[config.mk]
export PLATFORM = asap7
export DESIGN_NAME = decode_sequencer
export DESIGN_NICKNAME = d
export VERILOG_FILES = /design/src/rtl/decode_sequencer.sv
export SDC_FILE = /design/constraint.sdc
export NUM_CORES = 1
export LEC_CHECK = 0
export ABC_AREA = 1
export ABC_CLOCK_PERIOD_IN_PS = 246
export BUFFER_PORTS_ARGS = -buffer_cell BUFx2_ASAP7_75t_R
export CAP_MARGIN = 30
export CORE_MARGIN = 1
export CORE_UTILIZATION = 54
export CORNER = BC
export DETAILED_ROUTE_END_ITERATION = 12
export GPL_TIMING_DRIVEN = 0
export HOLD_SLACK_MARGIN = 2.0
export PLACE_DENSITY = 0.89
export SLEW_MARGIN = 20
export SYNTH_ARGS = -nofsm -noshare
export SYNTH_HDL_FRONTEND = slang
export SYNTH_SLANG_ARGS = --single-unit
[constraint.sdc]
# times in ps, capacitances in fF
create_clock -name CLOCK_50_I -period 246 [get_ports CLOCK_50_I]
set_input_delay 24.6 -clock CLOCK_50_I [delete_from_list [all_inputs] [get_ports CLOCK_50_I]]
set_output_delay 24.6 -clock CLOCK_50_I [all_outputs]
set_load 0.5 [all_outputs]
[src/rtl/decode_sequencer.sv]
// rtl/decode_sequencer.sv - runs the M3, M2 and M1 decode stages in order and owns the SRAM port mux
module decode_sequencer #(
  parameter logic [23:0] TIMEOUT_CYCLES = 24'd10_000_000
) (
  input  logic        CLOCK_50_I,
  input  logic        Resetn,
  input  logic        go,
  input  logic        m3_done,
  input  logic        m2_done,
  input  logic        m1_done,
  input  logic [17:0] m3_address,
  input  logic [17:0] m2_address,
  input  logic [17:0] m1_address,
  input  logic [15:0] m3_write_data,
  input  logic [15:0] m2_write_data,
  input  logic [15:0] m1_write_data,
  input  logic        m3_we_n,
  input  logic        m2_we_n,
  input  logic        m1_we_n,
  output logic        m3_start,
  output logic        m2_start,
  output logic        m1_start,
  output logic [17:0] SRAM_address,
  output logic [15:0] SRAM_write_data,
  output logic        SRAM_we_n,
  output logic        busy,
  output logic        decode_done,
  output logic        error,
  output logic [1:0]  stage,
  output logic [31:0] cycle_count
);

  typedef enum logic [2:0] {
    S_IDLE,
    S_RUN_M3,
    S_RUN_M2,
    S_RUN_M1,
    S_DONE,
    S_ERROR
  } state_t;

  state_t      state;
  logic [23:0] stage_timer;
  logic        first_cycle;
  logic        timed_out;

  // The start pulse marks the first cycle of a stage, where a done level may be stale.
  assign first_cycle = m3_start | m2_start | m1_start;
  assign timed_out   = (stage_timer == TIMEOUT_CYCLES - 24'd1);

  always_ff @(posedge CLOCK_50_I or negedge Resetn) begin
    if (!Resetn) begin
      state       <= S_IDLE;
      m3_start    <= 1'b0;
      m2_start    <= 1'b0;
      m1_start    <= 1'b0;
      stage_timer <= '0;
      cycle_count <= '0;
    end else begin
      m3_start <= 1'b0;
      m2_start <= 1'b0;
      m1_start <= 1'b0;
      case (state)
        S_IDLE, S_DONE, S_ERROR: begin
          if (go) begin
            state       <= S_RUN_M3;
            m3_start    <= 1'b1;
            stage_timer <= '0;
            cycle_count <= '0;
          end
        end
        S_RUN_M3: begin
          cycle_count <= cycle_count + 32'd1;
          stage_timer <= stage_timer + 24'd1;
          if (m3_done && !first_cycle) begin
            state       <= S_RUN_M2;
            m2_start    <= 1'b1;
            stage_timer <= '0;
          end else if (timed_out) begin
            state <= S_ERROR;
          end
        end
        S_RUN_M2: begin
          cycle_count <= cycle_count + 32'd1;
          stage_timer <= stage_timer + 24'd1;
          if (m2_done && !first_cycle) begin
            state       <= S_RUN_M1;
            m1_start    <= 1'b1;
            stage_timer <= '0;
          end else if (timed_out) begin
            state <= S_ERROR;
          end
        end
        S_RUN_M1: begin
          cycle_count <= cycle_count + 32'd1;
          stage_timer <= stage_timer + 24'd1;
          if (m1_done && !first_cycle) begin
            state <= S_DONE;
          end else if (timed_out) begin
            state <= S_ERROR;
          end
        end
        default: state <= S_IDLE;
      endcase
    end
  end

  assign busy        = (state == S_RUN_M3) || (state == S_RUN_M2) || (state == S_RUN_M1);
  assign decode_done = (state == S_DONE);
  assign error       = (state == S_ERROR);

  // Non-owning states park the port with writes disabled so nothing stray reaches SRAM.
  always_comb begin
    stage           = 2'd0;
    SRAM_address    = '0;
    SRAM_write_data = '0;
    SRAM_we_n       = 1'b1;
    case (state)
      S_RUN_M3: begin
        stage           = 2'd3;
        SRAM_address    = m3_address;
        SRAM_write_data = m3_write_data;
        SRAM_we_n       = m3_we_n;
      end
      S_RUN_M2: begin
        stage           = 2'd2;
        SRAM_address    = m2_address;
        SRAM_write_data = m2_write_data;
        SRAM_we_n       = m2_we_n;
      end
      S_RUN_M1: begin
        stage           = 2'd1;
        SRAM_address    = m1_address;
        SRAM_write_data = m1_write_data;
        SRAM_we_n       = m1_we_n;
      end
      default: ;
    endcase
  end

endmodule

# Yosys cells after proc, flatten, opt, wreduce, memory -nomap -nowiden
# Cells that the tools add are included.
# W data, S select, Z words.
[word_totals]
register_bits = 62
latchBits = 0
mem_bits_rw = 0
rom_bits = 0
inputBits = 111
out_inout_bits = 75
wordCells = 52
mem_count = 0
[classes]
addsub = 2
mul = 0
div = 0
magnitude_cmp = 0
n_eq_ne = 7
shifts = 0
muxes = 22
bitwise_logic = 2
n_reduce_logical = 13
[op_table]
columns = ["operator", "count"]
rows = [
  ["$pmux W24 S4", 1],
  ["$mux W24", 3],
  ["$pmux W32 S2", 1],
  ["$pmux W18 S3", 1],
  ["$pmux W16 S3", 1],
  ["$add A32 B1 Y32 const B", 1],
  ["$mux W32", 1],
  ["$add A24 B1 Y24 const B", 1],
  ["$eq A24 B24 Y1 const B", 1],
  ["$mux W3", 5],
  ["$pmux W3 S4", 1],
  ["$eq A3 B2 Y1 const B", 2],
  ["$eq A3 B3 Y1 const B", 2],
  ["$mux W1", 6],
  ["$pmux W2 S3", 1],
  ["$reduce_or A3 Y1", 2],
  ["$reduce_and A2 Y1", 2],
  ["$reduce_bool A4 Y1", 1],
  ["$eq A3 B1 Y1 const B", 1],
  ["$logic_and A1 B1 Y1", 3],
  ["$logic_not A3 Y1", 1],
  ["$pmux W1 S3", 1],
  ["$logic_or A1 B1 Y1", 2],
  ["$ne A2 B2 Y1 const B", 1],
  ["3 further kinds", 4],
]

# Depth between registers and ports, before layout
# Gate-level depths: netlist of the first run.
[logic_depth]
depth_word = 6
mapped_depth = 11
depth_no_buf = 9

# Worst setup path before layout of the first run
# Ideal clock, no wire load.
[synth_path]
kind = "register -> register"
start = "register state[0]"
end = "register cycle_count[17]"
setup_time_ps = 14.9
arrival_ps = 188.7
t_required_ps = 231.1
path_slack_ps = 42.4
stages_incl_launch_ff = 12
n_path_buf = 3
synth_period_minus_slack_ps = 203.6
cell_sequence = "DFFASRHQNx1 BUFx6f INVx3 AO21x1 BUFx6f OAI21x1 BUFx6f INVx3 NOR2x2 NAND2x1 AND2x2 NOR2x2"
[synth_between]
elab_chain_cells = 4
[synth_rtl]
columns = ["element", "line", "source"]
rows = [
  ["start: declaration", "42", "state_t state;"],
  ["start signal: assignment", "53", "state <= S_IDLE;"],
  ["start signal: assignment", "66", "state <= S_RUN_M3;"],
  ["start signal: assignment", "76", "state <= S_RUN_M2;"],
  ["$eq A3 B3 Y1, or another cell as far along", "63", "case (state)"],
  ["$reduce_or A3 Y1 (on tied branches)", "--", ""],
  ["$ne A2 B2 Y1 (no source line) / $reduce_bool A2 Y1 (equally long branches)", "--", ""],
  ["$reduce_and A2 Y1 (no source line)", "--", ""],
  ["end signal: assignment", "73", "cycle_count <= cycle_count + 32'd1;"],
  ["end signal: assignment", "84", "cycle_count <= cycle_count + 32'd1;"],
  ["end signal: assignment", "95", "cycle_count <= cycle_count + 32'd1;"],
  ["end: declaration", "30", "output logic [31:0] cycle_count"],
]
# Parallel ways exist; a longest one is shown, timed or not.
# A chain may end at the register's enable or synchronous reset.

# Worst setup path in the final report of the first run
[layout_path]
start = "register state[1]"
end = "output port SRAM_write_data[12]"
[layout_between]
elab_chain_cells = 2
[layout_rtl]
columns = ["element", "line", "source"]
rows = [
  ["$eq A3 B2 Y1 / $eq A3 B1 Y1 (equally long branches)", "118", "case (state)"],
  ["$pmux W16 S3 (*)", "118", ""],
  ["end: declaration", "24", "output logic [15:0] SRAM_write_data,"],
]
# Every way passes the cells marked *; elsewhere a longest branch is shown, timed or not.

==> results of run 1 <==
[cells in the final DEF (no fill, tap or decap), types with 5 or more instances in the layout]
cell,n
AOI21x1,15
NOR3x1,23
OA21x2,11
NOR2x1,90
OAI22x1,5
NAND2x1,85
BUFx6f,5
DFFASRHQNx1,62
NAND3x1,22
BUFx4,9
AO21x1,45
BUFx2,209
AND2x2,19
AND3x1,16
OAI21x1,32
XNOR2x2,5
TIEHIx1,62
INVx1,73
AO32x1,34
BUFx3,13
XOR2x2,6
[cell type report]
type / count / share of cell area
plain buffers: 32 / 0.03268
clock buffers: 14 / 0.01774
clock inverters: 2 / 0.001479
inverters: 79 / 0.03652
multi-input cells: 431 / 0.4705
flip-flops and latches: 62 / 0.2384
well taps: 86 / 0.02543
tie cells: 62 / 0.02750
repair buffers: 198 / 0.1498
[stage by stage]
step / hold slack (ps) / total power [mW]
3_5_place_dp: 37.19 / 1.672
4_1_cts: 2.088 / 2.002
2_1_floorplan: 7.697 / 1.295
3_3_place_gp: 37.29 / 1.657
5_1_grt: 2.499 / 2.116
6_report: 1.246 / 2.046
[cells in the mapped netlist (all sizes together), types with 2 or more instances]
cell / count
AOI211: 4
NAND3: 25
INV: 79
BUF: 32
OA21: 11
AO32: 34
AND3: 17
NAND2: 87
AOI21: 15
AO21: 46
OAI22: 5
DFFASRHQN: 62
XNOR2: 5
OA211: 2
NOR3: 23
AND2: 19
AO22: 3
OAI21: 32
NOR2: 93
XOR2: 6
[flip-flops by register name (all words and copies together) (netlist names)]
register / count
state: 3
stage_timer: 24
m1_start: 1
m2_start: 1
m3_start: 1
cycle_count: 32
[cells by family after synthesis]
kind of cell | count (synthesis)
DFF | 62
other | 1
buffers and inverters | 111
AOI/OAI and AO/OA | 154
and+or+nand+nor | 266
xor gates and xnor gates | 11
[what timing repair did]
item	CTS	global route
resized for setup	6	6
hold buffers	4	2
setup endpoints to repair	31	31
setup buffers	1	5
pin swaps	0	2
endpoints found under the hold margin	3	30
[worst max path at each step]
| stage | depth (start not counted) | to | from |
|---|---|---|---|
| 2_1_floorplan | 11 | cycle_count[17] | state[0] |
| 3_5_place_dp | 7 | SRAM_write_data[12] | state[2] |
| 5_1_grt | 7 | SRAM_address[15] | state[1] |
| 6_report | 7 | SRAM_write_data[12] | state[1] |
| 4_1_cts | 7 | SRAM_address[15] | state[1] |
| 3_3_place_gp | 7 | SRAM_write_data[12] | state[2] |
[power by group]
group / internal (mW) / switching, mW / leakage (nW)
Sequential: 0.290 / 0.0369 / 6.30
Clock: 0.178 / 0.142 / 1.51
Combinational: 0.645 / 0.755 / 41.1
Total: 1.11 / 0.934 / 48.9
[layer usage]
layer,global-route usage,part of all wire
M2,0.2639,0.33
M3,0.2450,0.48
M4,0.04370,0.15
M5,0.03510,0.042
M6,0,0
M7,0,0
==> results.json, run 1 <==
{
  "r2r_cells": 11,
  "power.density_nw_per_um2": 20750,
  "setup_slack_ps": 5.102,
  "num_io_pins": 186,
  "stdcell_count": 966,
  "crit_path_top_delay_cell": "DFFASRHQNx1",
  "finalSetupViolations": 0,
  "critical_path_class": "register to primary output",
  "place_area_um2": 95.11,
  "numCtsBuffers": 9,
  "drt_iter0_markers": 234,
  "core_area_um2": 137.3,
  "startpoint_type": "register",
  "end_kind": "primary output",
  "root_buffer": "BUFx4",
  "num_rows": 43,
  "cp_max_fo": 10,
  "wire_per_inst_um": 1.994,
  "p_leak_nw": 48.93,
  "worstReg2RegEnd": "cycle_count[17]",
  "worst_slew_margin_rel": 0.6521,
  "worst_pin_slew_ps": 111.3,
  "layout-drive-gt1-share": 0.3477,
  "synth_cells": 605,
  "gp_congestion": 0.6978,
  "wl_m3_um": 926,
  "grt_pass1_wl_um": 2997,
  "fin_skew_ps": 3.316,
  "synthToLayoutAreaGrowth_pct": 28.99,
  "grt_overflow_total": 0,
  "synth_comb_area_leader": "simple AND/OR/NAND/NOR gates",
  "ys_dominant_reg_cell": "DFFASRHQNx1",
  "synth_top_cell_area_share": 0.3075,
  "ys_seq_elements": 62,
  "r2r-start": "state[0]",
  "grt_max_degree": 63,
  "fin_crit_sh": 0.9793,
  "cts.sinks": 62,
  "final_antenna_net_count": 0,
  "synthAdderAreaFrac": 0,
  "nNetsFinal": 986,
  "multiInputGateArea_um2": 46.39,
  "crit_path_max_incr_delay_ps": 43,
  "outcome": "complete, no violations",
  "vias": 6580,
  "die_h_um": 13.90,
  "vdd_drop_max_v": 0.01020,
  "synthSimpleGateAreaFrac": 0.3586,
  "hold_class": "primary input to asynchronous set/reset pin",
  "finalSetupTns_ps": 0,
  "synth.largest_area_cell": "DFFASRHQNx1",
  "required_ps": 221,
  "io_buffers": 185,
  "tritoncts": "built",
  "pre_cts_slack_ps": 21.26,
  "ys_async_sr_fraction": 1.000,
  "r2r_slack_ps": 21,
  "start_util": 0.5568,
  "regArea_um2": 23.50,
  "fillCellCount": 747,
  "routed-wl-m4_um": 284,
  "netlist_top_cells_area": "DFFASRHQNx1, NOR2x1, NAND2x1",
  "diodes": 0,
  "utilization": 0.7182,
  "clock_latency_ps": 47,
  "dp.cells": 937,
  "clk_path_buf_depth": 2,
  "grt_use_total": 0.1202,
  "ys_seq_area_frac": 0.3075,
  "clk_pin_slew_ps": 16,
  "htreeDepth": 3,
  "fin_crit_ps": 240.9,
  "maxCapViolCount": 0,
  "path_buf_inv": 4,
  "drv_slew": 0,
  "drt-pass1-iter-count": 4,
  "viasPerCell": 6.812,
  "dp.final_hpwl_um": 1550,
  "finalHoldViolCount": 0,
  "drt_wl_total_um": 1926,
  "rsz0062_at_grt": "yes",
  "drcViolationCount": 0,
  "synth_xor_xnor_area_share": 0.02308,
  "crit_chain": "BUFx6f, INVx4, AND3x4, BUFx4f, AO32x1, AO21x1, BUFx2",
  "final_area_um2": 98.60,
  "arrival_ps": 216,
  "ys_warn_count": 1,
  "wl_m2_um": 635,
  "grt_pass1_vias": 5939,
  "timing.fmax_ghz": 4.151,
  "synth_compound_area_frac": 0.2230,
  "syn_area_per_cell_um2": 0.1264,
  "cpLargestDelayFamily": "buffers and inverters",
  "fp.dieW_um": 13.90,
  "ys_types": 35,
  "dieArea_um2": 193.1,
  "syn_area_um2": 76.44
}
(Power assumes the default switching activity.)
==> run 2: changes to the inputs <==
PLACE_DENSITY = not set   (was 0.89)
PLACE_DENSITY_LB_ADDON = 0.1   (was not set)
==> run 2 against run 1 <==
Flip-flop and latch count stayed put. Clock skew down 0.31 ps. Routed wire length decreased by 1.3%. Via count is 0.38% lower. Largest power group unchanged. Highest routed layer unchanged. Combinational power barely moved. Register-to-register slack better by 4 ps. Die area unchanged.
==> results.json, run 2 (same netlist as run 1, synthesis figures left out) <==
{
  "r2r-start": "state[0]",
  "drt_iter0_markers": 222,
  "intPower_mw": 1.081,
  "largest_register": "cycle_count",
  "fin_crit_ps": 238.8,
  "crit_path_max_incr_delay_ps": 43,
  "cts.sinks": 62,
  "sw_frac_of_total": 0.4607,
  "end_kind": "primary output",
  "finalHoldViolCount": 0,
  "final_antenna_net_count": 0,
  "nNetsFinal": 984,
  "wl_m3_um": 882,
  "pre_cts_slack_ps": 25.45,
  "core_area_um2": 137.3,
  "drcViolationCount": 0,
  "tritoncts": "built",
  "num_io_pins": 186,
  "fin_skew_ps": 3.002,
  "finalSetupViolations": 0,
  "grt_use_m4": 0.03939,
  "drv_slew": 0,
  "grt_use_m3": 0.2303,
  "busiest_layer": "M2",
  "start_util": 0.5568,
  "worstReg2RegEnd": "cycle_count[17]",
  "htreeDepth": 3,
  "place_area_um2": 95.11,
  "io_buffers": 185,
  "crit_path_top_delay_cell": "DFFASRHQNx1",
  "min-delay-start": "m2_done",
  "cp_max_fo": 10,
  "grt_pass1_vias": 6077,
  "hold_end": "m1_start",
  "worst_pin_slew_ps": 57.04,
  "seqPwrFrac": 0.162,
  "use_m2": 0.2731,
  "viasPerCell": 6.800,
  "num_rows": 43,
  "wl_m2_um": 662,
  "r2r_cells": 11,
  "dp.final_hpwl_um": 1522,
  "die_h_um": 13.90,
  "final_area_um2": 98.50,
  "clk_pin_slew_ps": 15,
  "diodes": 0,
  "drt_wl_total_um": 1901,
  "combPwrFrac": 0.684,
  "fin_crit_sh": 0.9707,
  "grt_pass1_wl_um": 2992,
  "timing.fmax_ghz": 4.188,
  "vdd_drop_max_v": 0.008742,
  "numCtsBuffers": 9,
  "clk_path_buf_depth": 2,
  "fp.dieW_um": 13.90,
  "maxCapViolCount": 0,
  "arrival_ps": 214,
  "vias": 6555,
  "wire_per_inst_um": 1.972,
  "drt-pass1-iter-count": 4,
  "largest_register_ffs": 32,
  "startpoint_type": "register",
  "hold_class": "primary input to register",
  "p_clk_frac": 0.153,
  "clock_latency_ps": 47,
  "layout-drive-gt1-share": 0.3451,
  "dieArea_um2": 193.1,
  "worst_slew_margin_rel": 0.8217,
  "required_ps": 221,
  "holdPathStages": 3,
  "synthToLayoutAreaGrowth_pct": 28.86,
  "root_buffer": "BUFx4",
  "top_regs": "cycle_count (32), stage_timer (24), state (3)",
  "timing.hold.ws_ps": 3.922,
  "setup_slack_ps": 7.207,
  "p_switching_mw": 0.9239,
  "p_leak_nw": 48.87,
  "r2r_slack_ps": 25,
  "grt_overflow_total": 0,
  "crit_chain": "BUFx6f, INVx4, AND3x4, BUFx3, AO32x1, AO21x1, BUFx2",
  "critical_path_class": "register to primary output",
  "gp_congestion": 0.6588,
  "final_common_cell": "BUFx2",
  "outcome": "complete, no violations",
  "final_cell_mix": "BUFx2, NOR2x1, NAND2x1",
  "grt_use_total": 0.1190,
  "routed-wl-m4_um": 254,
  "grt_max_degree": 63,
  "power.density_nw_per_um2": 20360
}
run 2: cell count changes in the layout (fill, tap and decap cells not counted):
cell,previous run,this run
INVx4,1,2
BUFx2,209,211
BUFx12f,2,3
BUFx8,3,2
INVx3,4,3
NOR2x1,90,91
BUFx3,13,8
run 2: area by class of cell:
type	count	area, um^2
repair buffers	195	14.67
clock buffers	14	1.648
plain buffers	32	3.222
inverters	79	3.601
tie cells	62	2.712
well taps	86	2.508
fillers	771	38.80
clock inverters	2	0.1604
multi-input cells	432	46.48
flip-flops and latches	62	23.50
run 2: worst max path at each step:
stage / from / cells after the start / slack (ps) / endpoint
2_1_floorplan: state[0] / 11 / 42 / cycle_count[17]
3_3_place_gp: state[2] / 8 / 28 / cycle_count[17]
3_5_place_dp: state[2] / 8 / 25 / cycle_count[17]
4_1_cts: state[1] / 7 / 4 / SRAM_write_data[11]
5_1_grt: state[1] / 7 / -0.02 / SRAM_write_data[13]
6_report: state[1] / 7 / 7 / SRAM_write_data[7]
run 2: layer usage:
| metal | part of all wire | vias to the layer above |
|---|---|---|
| M7 | 0 | - |
| M6 | 0 | 0 |
| M5 | 0.054 | 0 |
| M4 | 0.13 | 117 |
| M3 | 0.46 | 530 |
| M2 | 0.35 | 3423 |
| M1 | - | 2485 |
run 2: power by group through the flow:
stage          Combinational (mW)  Sequential (mW)  Clock, mW
3_3_place_gp                 1.32            0.332          0
2_1_floorplan               0.966            0.329          0
3_5_place_dp                 1.34            0.333          0
5_1_grt                      1.43            0.328      0.323
6_report                     1.37            0.326      0.307
4_1_cts                      1.35            0.326      0.311
run 2: metrics by stage:
stage	utilization	instances	power, mW	setup TNS (ps)
3_5_place_dp	0.6927	937	1.669	0
5_1_grt	0.7174	964	2.085	-0.01894
6_report	0.7174	964	2.005	0
3_3_place_gp	0.6927	937	1.650	0
4_1_cts	0.7087	957	1.985	0
2_1_floorplan	-	666	1.295	0
run 2: what timing repair did:
item | 4_1_cts | 5_1_grt
gates resized for setup | 6 | 6
setup buffers | 1 | 0
hold buffers | 3 | 4
endpoints found under the hold margin | 3 | 17
setup endpoints to repair | 30 | 30
cloned | 0 | 1
pin swaps | 0 | 1
run 2: critical path: cells and delay by family (launching register included):
family	cells	cell delay [ps]
AO/OA/AOI/OAI	2	41
buffers and inverters	4	60
flip-flops	1	43
AND/OR/NAND/NOR	1	22
==> run 3: changes to the inputs <==
ABC_AREA = not set   (was 1)
CORE_UTILIZATION = 52   (was 54)
==> run 3 against run 2 <==
Sequential share of layout area grew 2.2 points. Core utilization shrank 2.2 points. Global-route usage shrank 0.11 points. Clock skew shrank 0.40 ps. Sequential power is essentially flat. Combinational power is essentially flat. Critical path depth is the same. Via count shrank 5.9%. Maximum frequency shrank 0.12%. Setup slack lost 0.29 ps. Design area shrank 8.3%. Non-clock buffer count shrank 3. Critical endpoint is now SRAM_address[11]. Largest cell class unchanged.
==> results.json, run 3 <==
{
  "outcome": "complete, no violations",
  "vdd_drop_max_v": 0.006149,
  "regArea_um2": 23.50,
  "finalSetupViolations": 0,
  "dp.final_hpwl_um": 1415,
  "nNetsFinal": 916,
  "ys_warn_count": 1,
  "cpLargestDelayFamily": "buffers and inverters",
  "start_util": 0.5318,
  "hold_class": "primary input to asynchronous set/reset pin",
  "wire_per_inst_um": 1.991,
  "drt-pass1-iter-count": 4,
  "finalHoldViolCount": 0,
  "grt_pass1_vias": 5723,
  "clock_latency_ps": 46,
  "power.density_nw_per_um2": 21960,
  "maxCapViolCount": 0,
  "syn_area_per_cell_um2": 0.1264,
  "final_antenna_net_count": 0,
  "netlist_top_cells_area": "DFFASRHQNx1, AND2x2, AO22x1",
  "crit_chain": "BUFx6f, BUFx2, AND2x2, AO21x1, AO22x1, AND2x2, BUFx2",
  "syn_area_um2": 69.04,
  "ys_seq_elements": 62,
  "final_area_um2": 90.32,
  "synthToLayoutAreaGrowth_pct": 30.83,
  "synth_top_cell_area_share": 0.3404,
  "grt_use_total": 0.1179,
  "largest_register": "cycle_count",
  "root_buffer": "BUFx4",
  "setup_slack_ps": 6.914,
  "fin_crit_ps": 239.1,
  "ys_async_sr_fraction": 1.000,
  "synth.largest_area_cell": "DFFASRHQNx1",
  "grt_pass1_wl_um": 2801,
  "required_ps": 221,
  "tritoncts": "built",
  "synth_common_cells": "AND2x2, DFFASRHQNx1, INVx1",
  "vias": 6168,
  "drv_slew": 0,
  "num_io_pins": 186,
  "cp_max_fo": 10,
  "synth_cells": 546,
  "largest_register_ffs": 32,
  "startpoint_type": "register",
  "fin_skew_ps": 2.601,
  "fp.dieW_um": 13.52,
  "final_cell_mix": "BUFx2, AND2x2, DFFASRHQNx1, TIEHIx1, INVx1",
  "clk_pin_slew_ps": 16,
  "ys_dominant_reg_cell": "DFFASRHQNx1",
  "crit_path_top_delay_cell": "DFFASRHQNx1",
  "dieArea_um2": 182.8,
  "clk_path_buf_depth": 2,
  "yosysMostFrequentCell": "AND2x2",
  "ys_seq_area_frac": 0.3404,
  "timing.fmax_ghz": 4.183,
  "end_kind": "primary output",
  "top_regs": "cycle_count (32), stage_timer (24), state (3)",
  "layout-drive-gt1-share": 0.4802,
  "final_common_cell": "BUFx2",
  "core_area_um2": 129.8,
  "wl_m3_um": 857,
  "num_rows": 42,
  "ys_types": 35,
  "multiInputGateArea_um2": 40.39,
  "drt_wl_total_um": 1780,
  "path_buf_inv": 3,
  "htreeDepth": 3,
  "fillCellCount": 731,
  "place_area_um2": 87.64,
  "grt_max_degree": 63,
  "top_layer_used": "M5",
  "cts_setup_buffers": 0,
  "crit_path_max_incr_delay_ps": 43,
  "diodes": 0,
  "critical_path_class": "register to primary output",
  "numCtsBuffers": 9,
  "die_h_um": 13.52,
  "fin_crit_sh": 0.9719,
  "routed-wl-m4_um": 253,
  "grt_overflow_total": 0,
  "arrival_ps": 214,
  "pre_cts_slack_ps": 16.87,
  "wl_m2_um": 616,
  "viasPerCell": 6.899,
  "worst_slew_margin_rel": 0.6877,
  "p_leak_nw": 49.65,
  "cts.sinks": 62,
  "io_buffers": 185,
  "drt_iter0_markers": 121,
  "gp_congestion": 0.5894,
  "rsz0062_at_grt": "yes",
  "worst_pin_slew_ps": 99.94,
  "drcViolationCount": 0,
  "total_power_mw": 1.983
}
## run 3: changes by cell type after synthesis, sizes merged, moves of 16 or more
cell   previous run  this run
NOR2             93         8
OAI21            32        16
OR3               1        39
NOR3             23         5
AND2             19        98
OR4               1        29
INV              79        51
AO22              3        34
NAND3            25         0
NAND2            87        19
AO32             34         1
## run 3: cell type report
| cell class | count | share of cell area |
|---|---|---|
| inverter | 51 | 0.02518 |
| clock inverter | 2 | 0.001776 |
| timing repair buffer | 187 | 0.1537 |
| tap | 84 | 0.02712 |
| multi-input combinational | 395 | 0.4471 |
| tie | 62 | 0.03002 |
| clock buffer | 14 | 0.01872 |
| sequential | 62 | 0.2602 |
| buffer | 37 | 0.03616 |
## run 3: kinds of logic after synthesis
logic type / Yosys count / share of synthesized area
AND/OR/NAND/NOR: 258 / 0.3487
other: 1 / 0.0006336
flip-flops: 62 / 0.3404
buffers and inverters: 88 / 0.07392
AO/OA/AOI/OAI: 115 / 0.1844
XOR/XNOR: 22 / 0.05195
## run 3: routing by layer
metal,track usage,vias to the layer above
M2,0.2745,3258
M6,0,0
M3,0.2384,489
M4,0.03334,75
M5,0.02955,0
M7,0,-
M1,-,2346
## run 3: final timing paths
check                          startpoint               end  slack [ps]  cells after the start
max reg2reg                stage_timer[1]   stage_timer[12]          11                      6
max in group asynchronous          Resetn    cycle_count[3]         174                      3
min                                Resetn   stage_timer[21]           5                      2
min in group CLOCK_50_I           m3_done          m2_start           7                      3
max                              state[1]  SRAM_address[11]           7                      7
min reg2reg                stage_timer[2]    stage_timer[2]          41                      1
## run 3: where the power goes
group | switching, mW | internal (mW) | leakage, nW
Combinational | 0.621 | 0.728 | 41.9
Sequential | 0.0395 | 0.288 | 6.29
Clock | 0.138 | 0.169 | 1.45
Total | 0.799 | 1.18 | 49.7
## run 3: stage by stage
| step | hold WS [ps] | cells | util | TNS (ps) |
|---|---|---|---|---|
| finish | 4.590 | 894 | 0.6958 | 0 |
| global route | 4.890 | 894 | 0.6958 | -0.1319 |
| CTS | 5.291 | 892 | 0.6914 | 0 |
| detailed placement | 41.39 | 876 | 0.6751 | 0 |
| global placement | 40.11 | 876 | 0.6751 | 0 |
| floorplan | 7.697 | 607 | - | 0 |
## run 3: what timing repair did
| item | in CTS | in global routing |
|---|---|---|
| hold endpoints to repair | 0 | 28 |
| setup endpoints to repair | 29 | 30 |
| hold buffers | 0 | 1 |
| gates resized for setup | 9 | 9 |
